**src/rtl/tdm_sel_if.sv**
```systemverilog
// Request/dwell inputs and select/status outputs of the TDM select controller.
interface tdm_sel_if #(
  parameter int unsigned DWELL_W = 8
);
  logic               en;
  logic               req_1;
  logic               req_2;
  logic [DWELL_W-1:0] dwell_1;
  logic [DWELL_W-1:0] dwell_2;
  logic               sel;
  logic               out_valid;
  logic               switch_pulse;
  logic               busy;

  modport master (
    output en, req_1, req_2, dwell_1, dwell_2,
    input  sel, out_valid, switch_pulse, busy
  );

  modport slave (
    input  en, req_1, req_2, dwell_1, dwell_2,
    output sel, out_valid, switch_pulse, busy
  );
endinterface

```
**src/rtl/tdm_sel_ctrl.sv**
```systemverilog
// Time-division controller driving the transmission-gate mux select: round-robin
// grant between two channels, settle gap after each grant, programmable dwell.
module tdm_sel_ctrl #(
  parameter int unsigned DWELL_W    = 8,
  parameter int unsigned SETTLE_CYC = 2
) (
  input  logic      clk,
  input  logic      rst,
  tdm_sel_if.slave  io_bus
);

  typedef enum logic [1:0] {
    ST_IDLE   = 2'd0,
    ST_SETTLE = 2'd1,
    ST_DWELL  = 2'd2
  } state_t;

  localparam logic [3:0]         SETTLE_LAST = (SETTLE_CYC > 0) ? 4'(SETTLE_CYC - 1) : 4'd0;
  localparam logic [DWELL_W-1:0] DWELL_ONE   = DWELL_W'(1'b1);

  // A programmed dwell of zero still owns the output for one cycle.
  function automatic logic [DWELL_W-1:0] dwell_eff(input logic [DWELL_W-1:0] d);
    dwell_eff = (d == {DWELL_W{1'b0}}) ? DWELL_ONE : d;
  endfunction

  state_t             r_state;
  logic [3:0]         r_settle_cnt;
  logic [DWELL_W-1:0] r_dwell_cnt;
  logic               r_last_served;
  logic               r_sel;
  logic               r_out_valid;
  logic               r_switch_pulse;
  logic               r_busy;

  logic               w_any_req;
  logic               w_pick;
  logic [DWELL_W-1:0] w_pick_dwell;
  logic               w_cur_req;
  logic               w_other_req;
  logic [DWELL_W-1:0] w_cur_dwell;
  logic [DWELL_W-1:0] w_other_dwell;

  // Channel pick and dwell lookups for the current and alternate channel.
  always_comb begin
    w_any_req = io_bus.req_1 | io_bus.req_2;
    w_pick    = 1'b0;
    if (io_bus.req_1 && io_bus.req_2) begin
      w_pick = ~r_last_served;
    end else if (io_bus.req_2) begin
      w_pick = 1'b1;
    end else begin
      w_pick = 1'b0;
    end
    w_pick_dwell  = dwell_eff(w_pick ? io_bus.dwell_2 : io_bus.dwell_1);
    w_cur_req     = r_sel ? io_bus.req_2 : io_bus.req_1;
    w_other_req   = r_sel ? io_bus.req_1 : io_bus.req_2;
    w_cur_dwell   = dwell_eff(r_sel ? io_bus.dwell_2 : io_bus.dwell_1);
    w_other_dwell = dwell_eff(r_sel ? io_bus.dwell_1 : io_bus.dwell_2);
  end

  // Controller FSM with all outputs registered.
  always_ff @(posedge clk or posedge rst) begin
    if (rst) begin
      r_state        <= ST_IDLE;
      r_settle_cnt   <= 4'd0;
      r_dwell_cnt    <= {DWELL_W{1'b0}};
      r_last_served  <= 1'b1;
      r_sel          <= 1'b0;
      r_out_valid    <= 1'b0;
      r_switch_pulse <= 1'b0;
      r_busy         <= 1'b0;
    end else begin
      r_switch_pulse <= 1'b0;
      if (!io_bus.en) begin
        r_state      <= ST_IDLE;
        r_settle_cnt <= 4'd0;
        r_dwell_cnt  <= {DWELL_W{1'b0}};
        r_out_valid  <= 1'b0;
        r_busy       <= 1'b0;
      end else begin
        case (r_state)
          ST_IDLE: begin
            if (w_any_req) begin
              r_sel          <= w_pick;
              r_last_served  <= w_pick;
              r_switch_pulse <= (w_pick != r_sel);
              r_busy         <= 1'b1;
              if (SETTLE_CYC == 0) begin
                r_state     <= ST_DWELL;
                r_dwell_cnt <= w_pick_dwell;
                r_out_valid <= 1'b1;
              end else begin
                r_state      <= ST_SETTLE;
                r_settle_cnt <= 4'd0;
                r_out_valid  <= 1'b0;
              end
            end else begin
              r_out_valid <= 1'b0;
              r_busy      <= 1'b0;
            end
          end
          ST_SETTLE: begin
            // Dwell length is captured from the granted channel on the final settle cycle.
            if (r_settle_cnt == SETTLE_LAST) begin
              r_state      <= ST_DWELL;
              r_settle_cnt <= 4'd0;
              r_dwell_cnt  <= w_cur_dwell;
              r_out_valid  <= 1'b1;
            end else begin
              r_settle_cnt <= r_settle_cnt + 4'd1;
            end
          end
          ST_DWELL: begin
            if (r_dwell_cnt == DWELL_ONE) begin
              if (w_other_req) begin
                r_sel          <= ~r_sel;
                r_last_served  <= ~r_sel;
                r_switch_pulse <= 1'b1;
                if (SETTLE_CYC == 0) begin
                  r_dwell_cnt <= w_other_dwell;
                end else begin
                  r_state      <= ST_SETTLE;
                  r_settle_cnt <= 4'd0;
                  r_out_valid  <= 1'b0;
                end
              end else if (w_cur_req) begin
                r_dwell_cnt <= w_cur_dwell;
              end else begin
                r_state     <= ST_IDLE;
                r_dwell_cnt <= {DWELL_W{1'b0}};
                r_out_valid <= 1'b0;
                r_busy      <= 1'b0;
              end
            end else begin
              r_dwell_cnt <= r_dwell_cnt - DWELL_ONE;
            end
          end
          default: begin
            r_state      <= ST_IDLE;
            r_settle_cnt <= 4'd0;
            r_dwell_cnt  <= {DWELL_W{1'b0}};
            r_out_valid  <= 1'b0;
            r_busy       <= 1'b0;
          end
        endcase
      end
    end
  end

  assign io_bus.sel          = r_sel;
  assign io_bus.out_valid    = r_out_valid;
  assign io_bus.switch_pulse = r_switch_pulse;
  assign io_bus.busy         = r_busy;

endmodule

```
**src/flat_wrapper.sv**
```systemverilog
// flat-port wrapper written by rule: the top's interface ports become plain ports
module tdm_sel_ctrl_flat 
#(
  parameter int unsigned DWELL_W    = 8,
  parameter int unsigned SETTLE_CYC = 2
)
  (clk, rst, io_bus_en, io_bus_req_1, io_bus_req_2, io_bus_dwell_1, io_bus_dwell_2, io_bus_sel, io_bus_out_valid, io_bus_switch_pulse, io_bus_busy);
  tdm_sel_if #(.DWELL_W(DWELL_W)) io_bus_i ();
  input  logic clk;
  input  logic rst;
  input wire logic [$bits(io_bus_i.en)-1:0] io_bus_en;
  input wire logic [$bits(io_bus_i.req_1)-1:0] io_bus_req_1;
  input wire logic [$bits(io_bus_i.req_2)-1:0] io_bus_req_2;
  input wire logic [$bits(io_bus_i.dwell_1)-1:0] io_bus_dwell_1;
  input wire logic [$bits(io_bus_i.dwell_2)-1:0] io_bus_dwell_2;
  output wire logic [$bits(io_bus_i.sel)-1:0] io_bus_sel;
  output wire logic [$bits(io_bus_i.out_valid)-1:0] io_bus_out_valid;
  output wire logic [$bits(io_bus_i.switch_pulse)-1:0] io_bus_switch_pulse;
  output wire logic [$bits(io_bus_i.busy)-1:0] io_bus_busy;
  assign io_bus_i.en = io_bus_en;
  assign io_bus_i.req_1 = io_bus_req_1;
  assign io_bus_i.req_2 = io_bus_req_2;
  assign io_bus_i.dwell_1 = io_bus_dwell_1;
  assign io_bus_i.dwell_2 = io_bus_dwell_2;
  assign io_bus_sel = io_bus_i.sel;
  assign io_bus_out_valid = io_bus_i.out_valid;
  assign io_bus_switch_pulse = io_bus_i.switch_pulse;
  assign io_bus_busy = io_bus_i.busy;
  tdm_sel_ctrl #(.DWELL_W(DWELL_W), .SETTLE_CYC(SETTLE_CYC)) u_core (.clk(clk), .rst(rst), .io_bus(io_bus_i));
endmodule
```
**config.mk**
```make
export PLATFORM = asap7
export DESIGN_NAME = tdm_sel_ctrl_flat
export DESIGN_NICKNAME = d
export VERILOG_FILES = /design/src/rtl/tdm_sel_if.sv /design/src/rtl/tdm_sel_ctrl.sv /design/src/flat_wrapper.sv
export SDC_FILE = /design/constraint.sdc
export NUM_CORES = 1
export LEC_CHECK = 0
export ABC_AREA = 1
export BUFFER_PORTS_ARGS = -buffer_cell BUFx2_ASAP7_75t_R
export CORE_ASPECT_RATIO = 1.25
export CORE_MARGIN = 1
export CORE_UTILIZATION = 35
export CORNER = BC
export DETAILED_ROUTE_END_ITERATION = 7
export GPL_TIMING_DRIVEN = 1
export PLACE_DENSITY = 0.52
export SETUP_SLACK_MARGIN = 30.0
export SYNTH_ARGS = -nofsm -noshare
export SYNTH_HDL_FRONTEND = slang
export SYNTH_SLANG_ARGS = --single-unit
```
**constraint.sdc**
```tcl
# times in ps, capacitances in fF
create_clock -name clk -period 290 [get_ports clk]
set_input_delay 58 -clock clk [delete_from_list [all_inputs] [get_ports clk]]
set_output_delay 58 -clock clk [all_outputs]
set_load 1 [all_outputs]
```
==> run_results.csv, run 1 <==
group,metric,value,unit
cells_and_area,fin_util,42.5,%
routing,m4WireLength,15,um
hold_path,hp-start,"u_core.r_last_served",
sta,maxClockFrequency,4.60,GHz
floorplan,placementRows,33,
cells_and_area,fillCellCount,358,
setup_path,startpoint,"u_core.io_bus.sel",
setup_path,crit_path_top_delay_cell,"DFFASRHQNx1",
routing,m3_length,220,um
sta,min_period_over_period,75.0,%
cells_and_area,final_cell_mix,"32 x NAND2x1, 30 x INVx1, 27 x BUFx2, 20 x OAI21x1",
global_route,grt.overflow.total,0,
floorplan,io_pins,25,
hold_path,hold_path_class,"reg2reg",
synth,ys_types,34,
routing,drt_first_pass_iters,3,
sta,finalSetupViolCount,0,
clocking,cts_sinks,19,
synth,synth_top_flop_cell,"DFFASRHQNx1",
routing,routed_wl,408,um
clocking,htreeDepth,1,
cells_and_area,n_antenna_cell,0,
clocking,clk_pin_slew,26,ps
placed_design,place_congestion,0.501,
sta,fin_setup_tns,0,ps
setup_path,crit_path_frequent_cell,"NAND2x2",
power,p_leak,13.7,nW
clocking,cts_tree,"built",
routing,wl_per_cell,1.40,um
global_route,grt_usage,5.51,%
power,ir_worst_vdd,0.00507,V
setup_path,worstReg2RegStart,"u_core.io_bus.sel",
power,pwr_density_cell,26000,nW/um2
setup_path,criticalPathCategory,"reg2reg",
placed_design,io_buffers,24,
setup_path,crit_arrival,242,ps
clocking,cts_setup_buffers,0,
setup_path,crit_chain,"NAND2x1 > OAI21x1 > AND2x4 > NAND2x2 > NAND2x2 > AND2x2 > AOI21x1",
sta,rsz0062_at_grt,"false",
sta,period_needed,218,ps
clocking,cts_resized,0,
routing,vias,1565,
setup_path,worstPathRequired,314,ps
sta,slew_viol_final,0,
status,status,"finished clean",
floorplan,core_area,64.0,um2
routing,drcViolationCount,0,
floorplan,initial_utilization,35.7,%
sta,max_slew.worst_pin.slew,90.1,ps
clocking,holdBufCountCts,0,
clocking,worstSkewPairLatency,35,ps
sta,holdWs,38.1,ps
synth,synth_area,22.8,um2
cells_and_area,fin_nets,247,
synth,avgSynthCellArea,0.126,um2
floorplan,die_y,11.0,um
setup_path,critical_path.max_fanout,13,
setup_path,max_stage_delay,70,ps
setup_path,cp-end-kind,"flip-flop",
global_route,grt_pass1_vias,1623,
placed_design,place_hpwl,346,um
sta,skew,2.73,ps
clocking,clockRootBuffer,"BUFx2",
cells_and_area,drive_gt1_share,25.3,%
sta,slew_headroom,71.8,%
synth,syn_inst,181,
flow_run,max_cap_violations,0,
synth,ys_seq_area_share,31.5,%
global_route,grt_pass1_wl,720,um
synth,yosysWarningCount,1,
global_route,grt_max_degree,14,
synth,async_flop_share,100,%
cells_and_area,syn_to_final_growth,19.0,%
sta,finalHoldViolCount,0,
cells_and_area,final_common_cell,"NAND2x1",
clocking,cts_buffers,3,
synth,ys_ff_latch,19,
routing,via_per_inst,5.38,
floorplan,die_x,9.23,um
routing,postRouteAntennaNets,0,
clocking,cts_max_path_buffers,2,
routing,drtIter0Drc,36,
floorplan,die_area,102,um2
setup_path,startpoint_type,"flip-flop",
routing,drt-m2-wl,155,um
[layer usage]
metal / track usage [%] / share of wire [%]
M7: 0 / 0
M6: 0 / 0
M5: 1.99 / 4.2
M4: 1.34 / 3.7
M3: 12.0 / 54
M2: 11.3 / 38
[final cells by class]
cell class              count  area [um2]  share of cell area (%)
inverters                  35        1.69                    6.22
repair buffers             26        1.92                    7.08
well taps                  66        1.92                    7.08
flip-flops and latches     19        7.20                    26.5
clock buffers               4       0.452                    1.66
multi-input cells         122        13.2                    48.4
tie cells                  19       0.831                    3.06
[power breakdown]
group | switching [mW] | total [mW] | internal, mW
registers | 0.0512 | 0.190 | 0.139
clock network | 0.0336 | 0.0710 | 0.0374
logic | 0.268 | 0.447 | 0.179
total | 0.352 | 0.708 | 0.355
[synthesized netlist by cell type, types with 2 or more instances]
library cell  count  area share [%]
NAND2x1          32              12
INVx1            30             5.7
OAI21x1          20              10
DFFASRHQNx1      19              32
AO21x1           10             3.8
NOR2x1           10             3.8
AOI21x1           7             3.6
AND3x1            5             1.9
AOI22x1           5             3.2
AND2x2            4             1.5
NAND2x2           4             2.6
OA21x2            3             1.3
OAI22x1           3             1.9
XOR2x2            3             2.1
BUFx12f           2             2.3
INVx3             2            0.64
INVx4             2            0.77
OR2x2             2            0.77
OR3x1             2            0.77
XNOR2x2           2             1.4
[worst max-delay path: cells and delay by family, from the launching register on]
family / cells / cell delay (ps)
AOI/OAI and AO/OA: 2 / 25
and+or+nand+nor: 5 / 107
DFF: 1 / 70
[sequential cells by signal (all words and copies together), names as in the netlist]
| signal | flops |
|---|---|
| u_core.io_bus.out_valid | 1 |
| u_core.r_last_served | 1 |
| u_core.io_bus.busy | 1 |
| u_core.r_state | 2 |
| u_core.r_settle_cnt | 4 |
| u_core.r_dwell_cnt | 8 |
| u_core.io_bus.switch_pulse | 1 |
| u_core.io_bus.sel | 1 |
[final timing paths]
kind / depth (start not counted) / endpoint / slack, ps
worst min register to register: 1 / u_core.r_last_served / 38
worst max register to register: 7 / u_core.r_dwell_cnt[7] / 72
min in group asynchronous: 2 / u_core.r_dwell_cnt[1] / 39
max in group asynchronous: 3 / u_core.r_dwell_cnt[0] / 200
worst min-delay path: 1 / u_core.r_last_served / 38
worst max-delay path: 7 / u_core.r_dwell_cnt[7] / 72
[cells by family (layout without fill, tap and decap cells)]
group / after synthesis / after routing / synth area share [%]
buf+inv: 39 / 65 / 10.7
compound gates: 51 / 51 / 25.9
other cells: 1 / 19 / 0.191
simple gates: 66 / 66 / 28.1
xor+xnor: 5 / 5 / 3.51
flops: 19 / 19 / 31.5
[through the flow]
stage               setup WS [ps]  instance area [um2]  power, mW  cells
floorplan                     101                 23.6      0.616    199
global placement             77.9                 26.7      0.643    287
detailed placement           75.4                 26.7      0.644    287
CTS                          72.9                 27.2      0.714    291
global route                 63.4                 27.2      0.741    291
finish                       72.5                 27.2      0.708    291
Note: power is estimated with default switching activity, not from simulation.
==> run 2, diff against run 1 <==
PLACE_DENSITY = 0.54   (was 0.52)
clock period = 200 ps   (was 290 ps; I/O delays follow)
==> run 2 against run 1 <==
Compared with the run above:
- critical path depth is 2 higher
- first-iteration DRC count decreased by 44%
- sequential power up 29%
- core utilization grew 7.6 points
- register-to-register slack got worse by 57 ps
- global-route usage is 0.47 points higher
- worst hold slack lost 10 ps
- sequential share of layout area shrank 4.0 points
- die area stayed put
- combinational power rose by 110%
- clock power up 46%
- critical endpoint is now u_core.r_dwell_cnt[0]
- largest power group unchanged
==> run_results.csv, run 2 (same netlist as run 1, synthesis figures left out) <==
group,metric,value,unit
floorplan,die_x,9.23,um
setup_path,startpoint_type,"flip-flop",
sta,finalHoldViolCount,0,
hold_path,hold_path_class,"in2async",
global_route,use_m3,13.4,%
global_route,grt_max_degree,20,
floorplan,core_area,64.0,um2
routing,postRouteAntennaNets,0,
sta,skew,3.00,ps
routing,wl_per_cell,1.39,um
sta,maxClockFrequency,5.43,GHz
routing,drcViolationCount,0,
cells_and_area,n_antenna_cell,0,
setup_path,reg2regPathDepth,9,
sta,slew_headroom,59.0,%
clocking,clk_pin_slew,27,ps
setup_path,reg2reg_slack,16,ps
clocking,cts_tree,"built",
clocking,cts_buffers,3,
floorplan,placementRows,33,
placed_design,place_congestion,0.521,
placed_design,place_inst,295,
sta,max_slew.worst_pin.slew,131,ps
global_route,gr-max-usage-layer,"M3",
setup_path,crit_arrival,207,ps
global_route,grt_pass1_vias,1895,
clocking,cts_sinks,19,
global_route,grt_usage,5.98,%
floorplan,io_pins,25,
cells_and_area,final_cell_mix,"37 x BUFx3, 27 x INVx1, 27 x BUFx2, 26 x NAND2x1, 20 x OAI21x1",
sta,finalSetupViolCount,0,
power,ir_worst_vdd,0.00727,V
setup_path,cp-end-kind,"flip-flop",
routing,drt_first_pass_iters,2,
cells_and_area,fin_nets,291,
power,p_leak,19.0,nW
cells_and_area,top_register,"u_core.r_dwell_cnt",
cells_and_area,stdcell_count,335,
cells_and_area,largest_registers,"u_core.r_dwell_cnt (8), u_core.r_settle_cnt (4), u_core.r_state (2)",
placed_design,io_buffers,24,
sta,min_period_over_period,92.1,%
routing,vias,1772,
setup_path,reg2reg_to,"u_core.r_dwell_cnt[0]",
sta,period_needed,184,ps
flow_run,max_cap_violations,0,
cells_and_area,largest_reg_flops,8,
clocking,clockRootBuffer,"BUFx2",
sta,slew_viol_final,0,
placed_design,place_hpwl,355,um
cells_and_area,syn_to_final_growth,40.1,%
power,pwr_density_cell,40400,nW/um2
floorplan,die_y,11.0,um
cells_and_area,final_common_cell,"BUFx3",
cells_and_area,fillCellCount,367,
setup_path,worstReg2RegStart,"u_core.io_bus.sel",
cells_and_area,drive_gt1_share,42.4,%
setup_path,criticalPathCategory,"reg2reg",
sta,fin_setup_tns,0,ps
floorplan,die_area,102,um2
routing,drtIter0Drc,20,
floorplan,initial_utilization,35.7,%
routing,routed_wl,464,um
status,status,"finished clean",
setup_path,worstPathRequired,223,ps
clocking,htreeDepth,1,
sta,rsz0062_at_grt,"true",
global_route,use_m4,0.989,%
global_route,grt_pass1_wl,784,um
setup_path,critical_path.max_fanout,6,
global_route,m2_usage,11.3,%
cells_and_area,multi_input_comb_area,13.7,um2
cells_and_area,seq_area,7.20,um2
clocking,cts_max_path_buffers,2,
global_route,grt.overflow.total,0,
routing,via_per_inst,5.29,
clocking,worstSkewPairLatency,35,ps
## run 2: changes by cell type in the layout (fill, tap and decap cells not counted), sizes merged
cell | before | now
NAND2 | 36 | 37
BUF | 30 | 73
## run 2: per-layer routing
layer	up-vias	share of wire, %	routed length (um)
M3	72	53	245
M7	-	0	0
M4	29	3.2	15
M6	0	0	0
M2	934	37	171
M1	737	-	-
M5	0	6.7	31
## run 2: how the worst max path moves through the flow
stage	end	from	depth (start not counted)
2_1_floorplan	u_core.r_dwell_cnt[7]	u_core.r_dwell_cnt[0]	9
3_3_place_gp	u_core.r_dwell_cnt[6]	u_core.io_bus.sel	7
3_5_place_dp	u_core.r_dwell_cnt[6]	u_core.io_bus.sel	7
4_1_cts	u_core.r_dwell_cnt[0]	u_core.io_bus.sel	10
5_1_grt	u_core.r_dwell_cnt[0]	u_core.io_bus.sel	9
6_report	u_core.r_dwell_cnt[0]	u_core.io_bus.sel	9
## run 2: worst max-delay path: stages (launching register included)
cell and delay (ps):
DFFASRHQNx1 56, BUFx6f 22, BUFx6f 16, NAND2x2 9, OAI21x1 11, NOR3x1 13
AOI21x1 14, NOR2x1 11, NOR2x1 10, AOI21x1 9
## run 2: what timing repair did
action	4_1_cts	5_1_grt
cloned	1	0
resized for setup	12	4
hold buffers	0	0
setup buffers	34	1
endpoints found under the setup margin	19	16
pin swaps	23	10
## run 2: where the power goes
group          switching [mW]  total [mW]  internal, mW  leakage (nW)
sequential             0.0446       0.246         0.201          2.02
clock                  0.0494       0.104        0.0542         0.359
combinational           0.485       0.943         0.458          16.6
total                   0.579        1.29         0.713          19.0
## run 2: final cells by class
class,count,share of cell area (%)
tap,66,6.01
tie,19,2.60
multi-input combinational,123,42.8
inverter,35,5.46
clock buffer,4,1.41
timing repair buffer,69,19.2
sequential,19,22.5
## run 2: per-stage QoR
stage	utilization (%)	hold slack (ps)	instance area [um2]	power (mW)	setup WS [ps]
5_1_grt	50.0	29.5	32.0	1.34	8.20
3_3_place_gp	43.0	38.5	27.5	0.981	4.53
4_1_cts	49.7	31.1	31.8	1.28	18.4
6_report	50.0	28.0	32.0	1.29	15.9
3_5_place_dp	43.0	38.4	27.5	0.981	2.08
2_1_floorplan	-	36.4	23.7	0.893	12.1
==> run 3, diff against run 2 <==
CORE_MARGIN = 1.2   (was 1)
PLACE_DENSITY = 0.52   (was 0.54)
clock period = 170 ps   (was 200 ps; I/O delays follow)
==> run 3 against run 2 <==
Compared with the run above:
- the run now ends with setup timing unresolved
- sequential power increased by 16%
- global-route usage decreased by 0.097 points
- largest cell class unchanged
- cell area increased by 6.1%
- clock power decreased by 19%
- worst hold slack got worse by 19 ps
- clock skew decreased by 0.48 ps
- cell count increased by 6.3%
- wire length increased by 5.4%
- core utilization increased by 4.7 points
- sequential share of layout area decreased by 1.3 points
==> run_results.csv, run 3 (same netlist as run 1, synthesis figures left out) <==
group,metric,value,unit
routing,via_per_inst,5.30,
power,ir_worst_vdd,0.00917,V
setup_path,reg2regPathDepth,8,
power,pwr_density_cell,47200,nW/um2
setup_path,criticalPathCategory,"reg2reg",
cells_and_area,final_common_cell,"BUFx3",
routing,drt_first_pass_iters,3,
cells_and_area,fin_nets,314,
cells_and_area,fin_util,54.7,%
global_route,grt_pass1_vias,1926,
global_route,grt_usage,5.89,%
cells_and_area,drive_gt1_share,45.5,%
sta,max_slew.worst_pin.slew,64.1,ps
flow_run,max_cap_violations,0,
floorplan,placementRows,32,
routing,m3_length,278,um
clocking,cts_max_path_buffers,2,
setup_path,reg2reg_slack,-9,ps
sta,skew,2.52,ps
clocking,clk_pin_slew,24,ps
cells_and_area,top_register,"u_core.r_dwell_cnt",
setup_path,crit_arrival,200,ps
sta,slew_headroom,80.0,%
floorplan,die_y,11.4,um
setup_path,startpoint,"u_core.r_dwell_cnt[0]",
sta,slew_viol_final,0,
routing,postRouteAntennaNets,0,
floorplan,initial_utilization,36.8,%
routing,vias,1888,
routing,drcViolationCount,0,
cells_and_area,final_cell_mix,"61 x BUFx3, 29 x NAND2x1, 28 x INVx1, 26 x BUFx2, 20 x OAI21x1",
placed_design,io_buffers,24,
sta,fin_ws,-8.59,ps
clocking,clockRootBuffer,"BUFx2",
cells_and_area,largest_registers,"u_core.r_dwell_cnt (8), u_core.r_settle_cnt (4), u_core.r_state (2)",
setup_path,worstReg2RegStart,"u_core.r_dwell_cnt[0]",
routing,wl_per_cell,1.37,um
floorplan,core_area,62.1,um2
power,p_leak,21.2,nW
power,p_total,1.60,mW
setup_path,crit_path_end,"u_core.r_state[1]",
sta,min_period_over_period,105,%
floorplan,die_area,110,um2
sta,rsz0062_at_grt,"true",
cells_and_area,syn_to_final_growth,48.6,%
global_route,grt_max_degree,12,
global_route,grt.overflow.total,0,
placed_design,preCtsSetupSlack,-8.11,ps
status,violations,"setup timing",
routing,drtIter0Drc,20,
cells_and_area,n_antenna_cell,0,
placed_design,place_congestion,0.531,
routing,routed_wl,489,um
routing,drt-m2-wl,167,um
sta,period_needed,179,ps
floorplan,io_pins,25,
clocking,htreeDepth,1,
setup_path,startpoint_type,"flip-flop",
clocking,cts_sinks,19,
hold_path,hold_path_class,"in2async",
sta,maxClockFrequency,5.60,GHz
placed_design,place_hpwl,400,um
cells_and_area,largest_reg_flops,8,
routing,m4WireLength,17,um
status,status,"finished, violations left",
global_route,grt_pass1_wl,823,um
floorplan,die_x,9.63,um
sta,fin_setup_tns,-60.3,ps
setup_path,critical_path.max_fanout,4,
cells_and_area,fillCellCount,369,
sta,finalHoldViolCount,0,
clocking,worstSkewPairLatency,34,ps
clocking,cts_tree,"built",
clocking,holdBufCountCts,0,
setup_path,cp-end-kind,"flip-flop",
setup_path,worstPathRequired,192,ps
setup_path,reg2reg_to,"u_core.r_state[1]",
clocking,cts_buffers,3,
sta,finalSetupViolCount,11,
==> run 3: cell types whose count changed in the layout (fill, tap and decap cells not counted), moves of 2 or more <==
cell | before | now
NAND2x2 | 11 | 8
AND3x4 | 1 | 3
BUFx3 | 37 | 61
NAND2x1 | 26 | 29
==> run 3: power by group <==
| group | internal, mW | switching [mW] | total [mW] |
|---|---|---|---|
| registers | 0.236 | 0.0484 | 0.285 |
| logic | 0.636 | 0.598 | 1.23 |
| clock network | 0.0315 | 0.0525 | 0.0840 |
==> run 3: stage by stage <==
stage	area (um2)	hold slack (ps)	cells
4_1_cts	33.6	9.05	353
3_3_place_gp	31.3	38.9	335
6_report	34.0	9.12	356
2_1_floorplan	23.7	36.4	199
3_5_place_dp	31.3	38.7	335
5_1_grt	34.0	8.20	356
==> run 3: critical path: stages (launching register included) <==
cell and delay, ps:
DFFASRHQNx1 49, INVx2 9, AND4x2 27, NAND2x2 10, BUFx6f 16, NAND2x2 11, INVx4 8, OR3x1 25
NAND2x1 10
==> run 3: metal layers <==
layer  global-route usage (%)  vias up  part of all wire, %
M6                          0        0                    0
M2                       11.4     1028                   34
M5                       2.40        0                  5.1
M7                          0        -                    0
M3                       13.5       52                   57
M4                      0.949       25                  3.5
M1                          -      783                    -
==> run 3: worst min path at each step <==
stage | startpoint | end | slack [ps] | cells after the start
2_1_floorplan | u_core.r_last_served | u_core.r_last_served | 36 | 1
3_3_place_gp | u_core.r_last_served | u_core.r_last_served | 39 | 1
3_5_place_dp | u_core.r_last_served | u_core.r_last_served | 39 | 1
4_1_cts | rst | u_core.r_settle_cnt[2] | 9 | 2
5_1_grt | rst | u_core.r_settle_cnt[3] | 8 | 2
6_report | rst | u_core.r_settle_cnt[3] | 9 | 2
==> run 3: area by class of cell <==
| cell class | instances | area [um2] | share of cell area [%] |
|---|---|---|---|
| multi-input combinational | 123 | 13.8 | 40.6 |
| timing repair buffer | 92 | 8.25 | 24.3 |
| sequential | 19 | 7.20 | 21.2 |
| tap | 64 | 1.87 | 5.50 |
| inverter | 35 | 1.72 | 5.07 |
| tie | 19 | 0.831 | 2.45 |
| clock buffer | 4 | 0.292 | 0.859 |
==> run 3: timing repair <==
action                                  4_1_cts  5_1_grt
resized for setup                            16        3
hold endpoints to repair                      0        0
endpoints found under the setup margin       21       22
pin swaps                                    12        5
gates cloned                                  1        0
setup buffers                                13        3
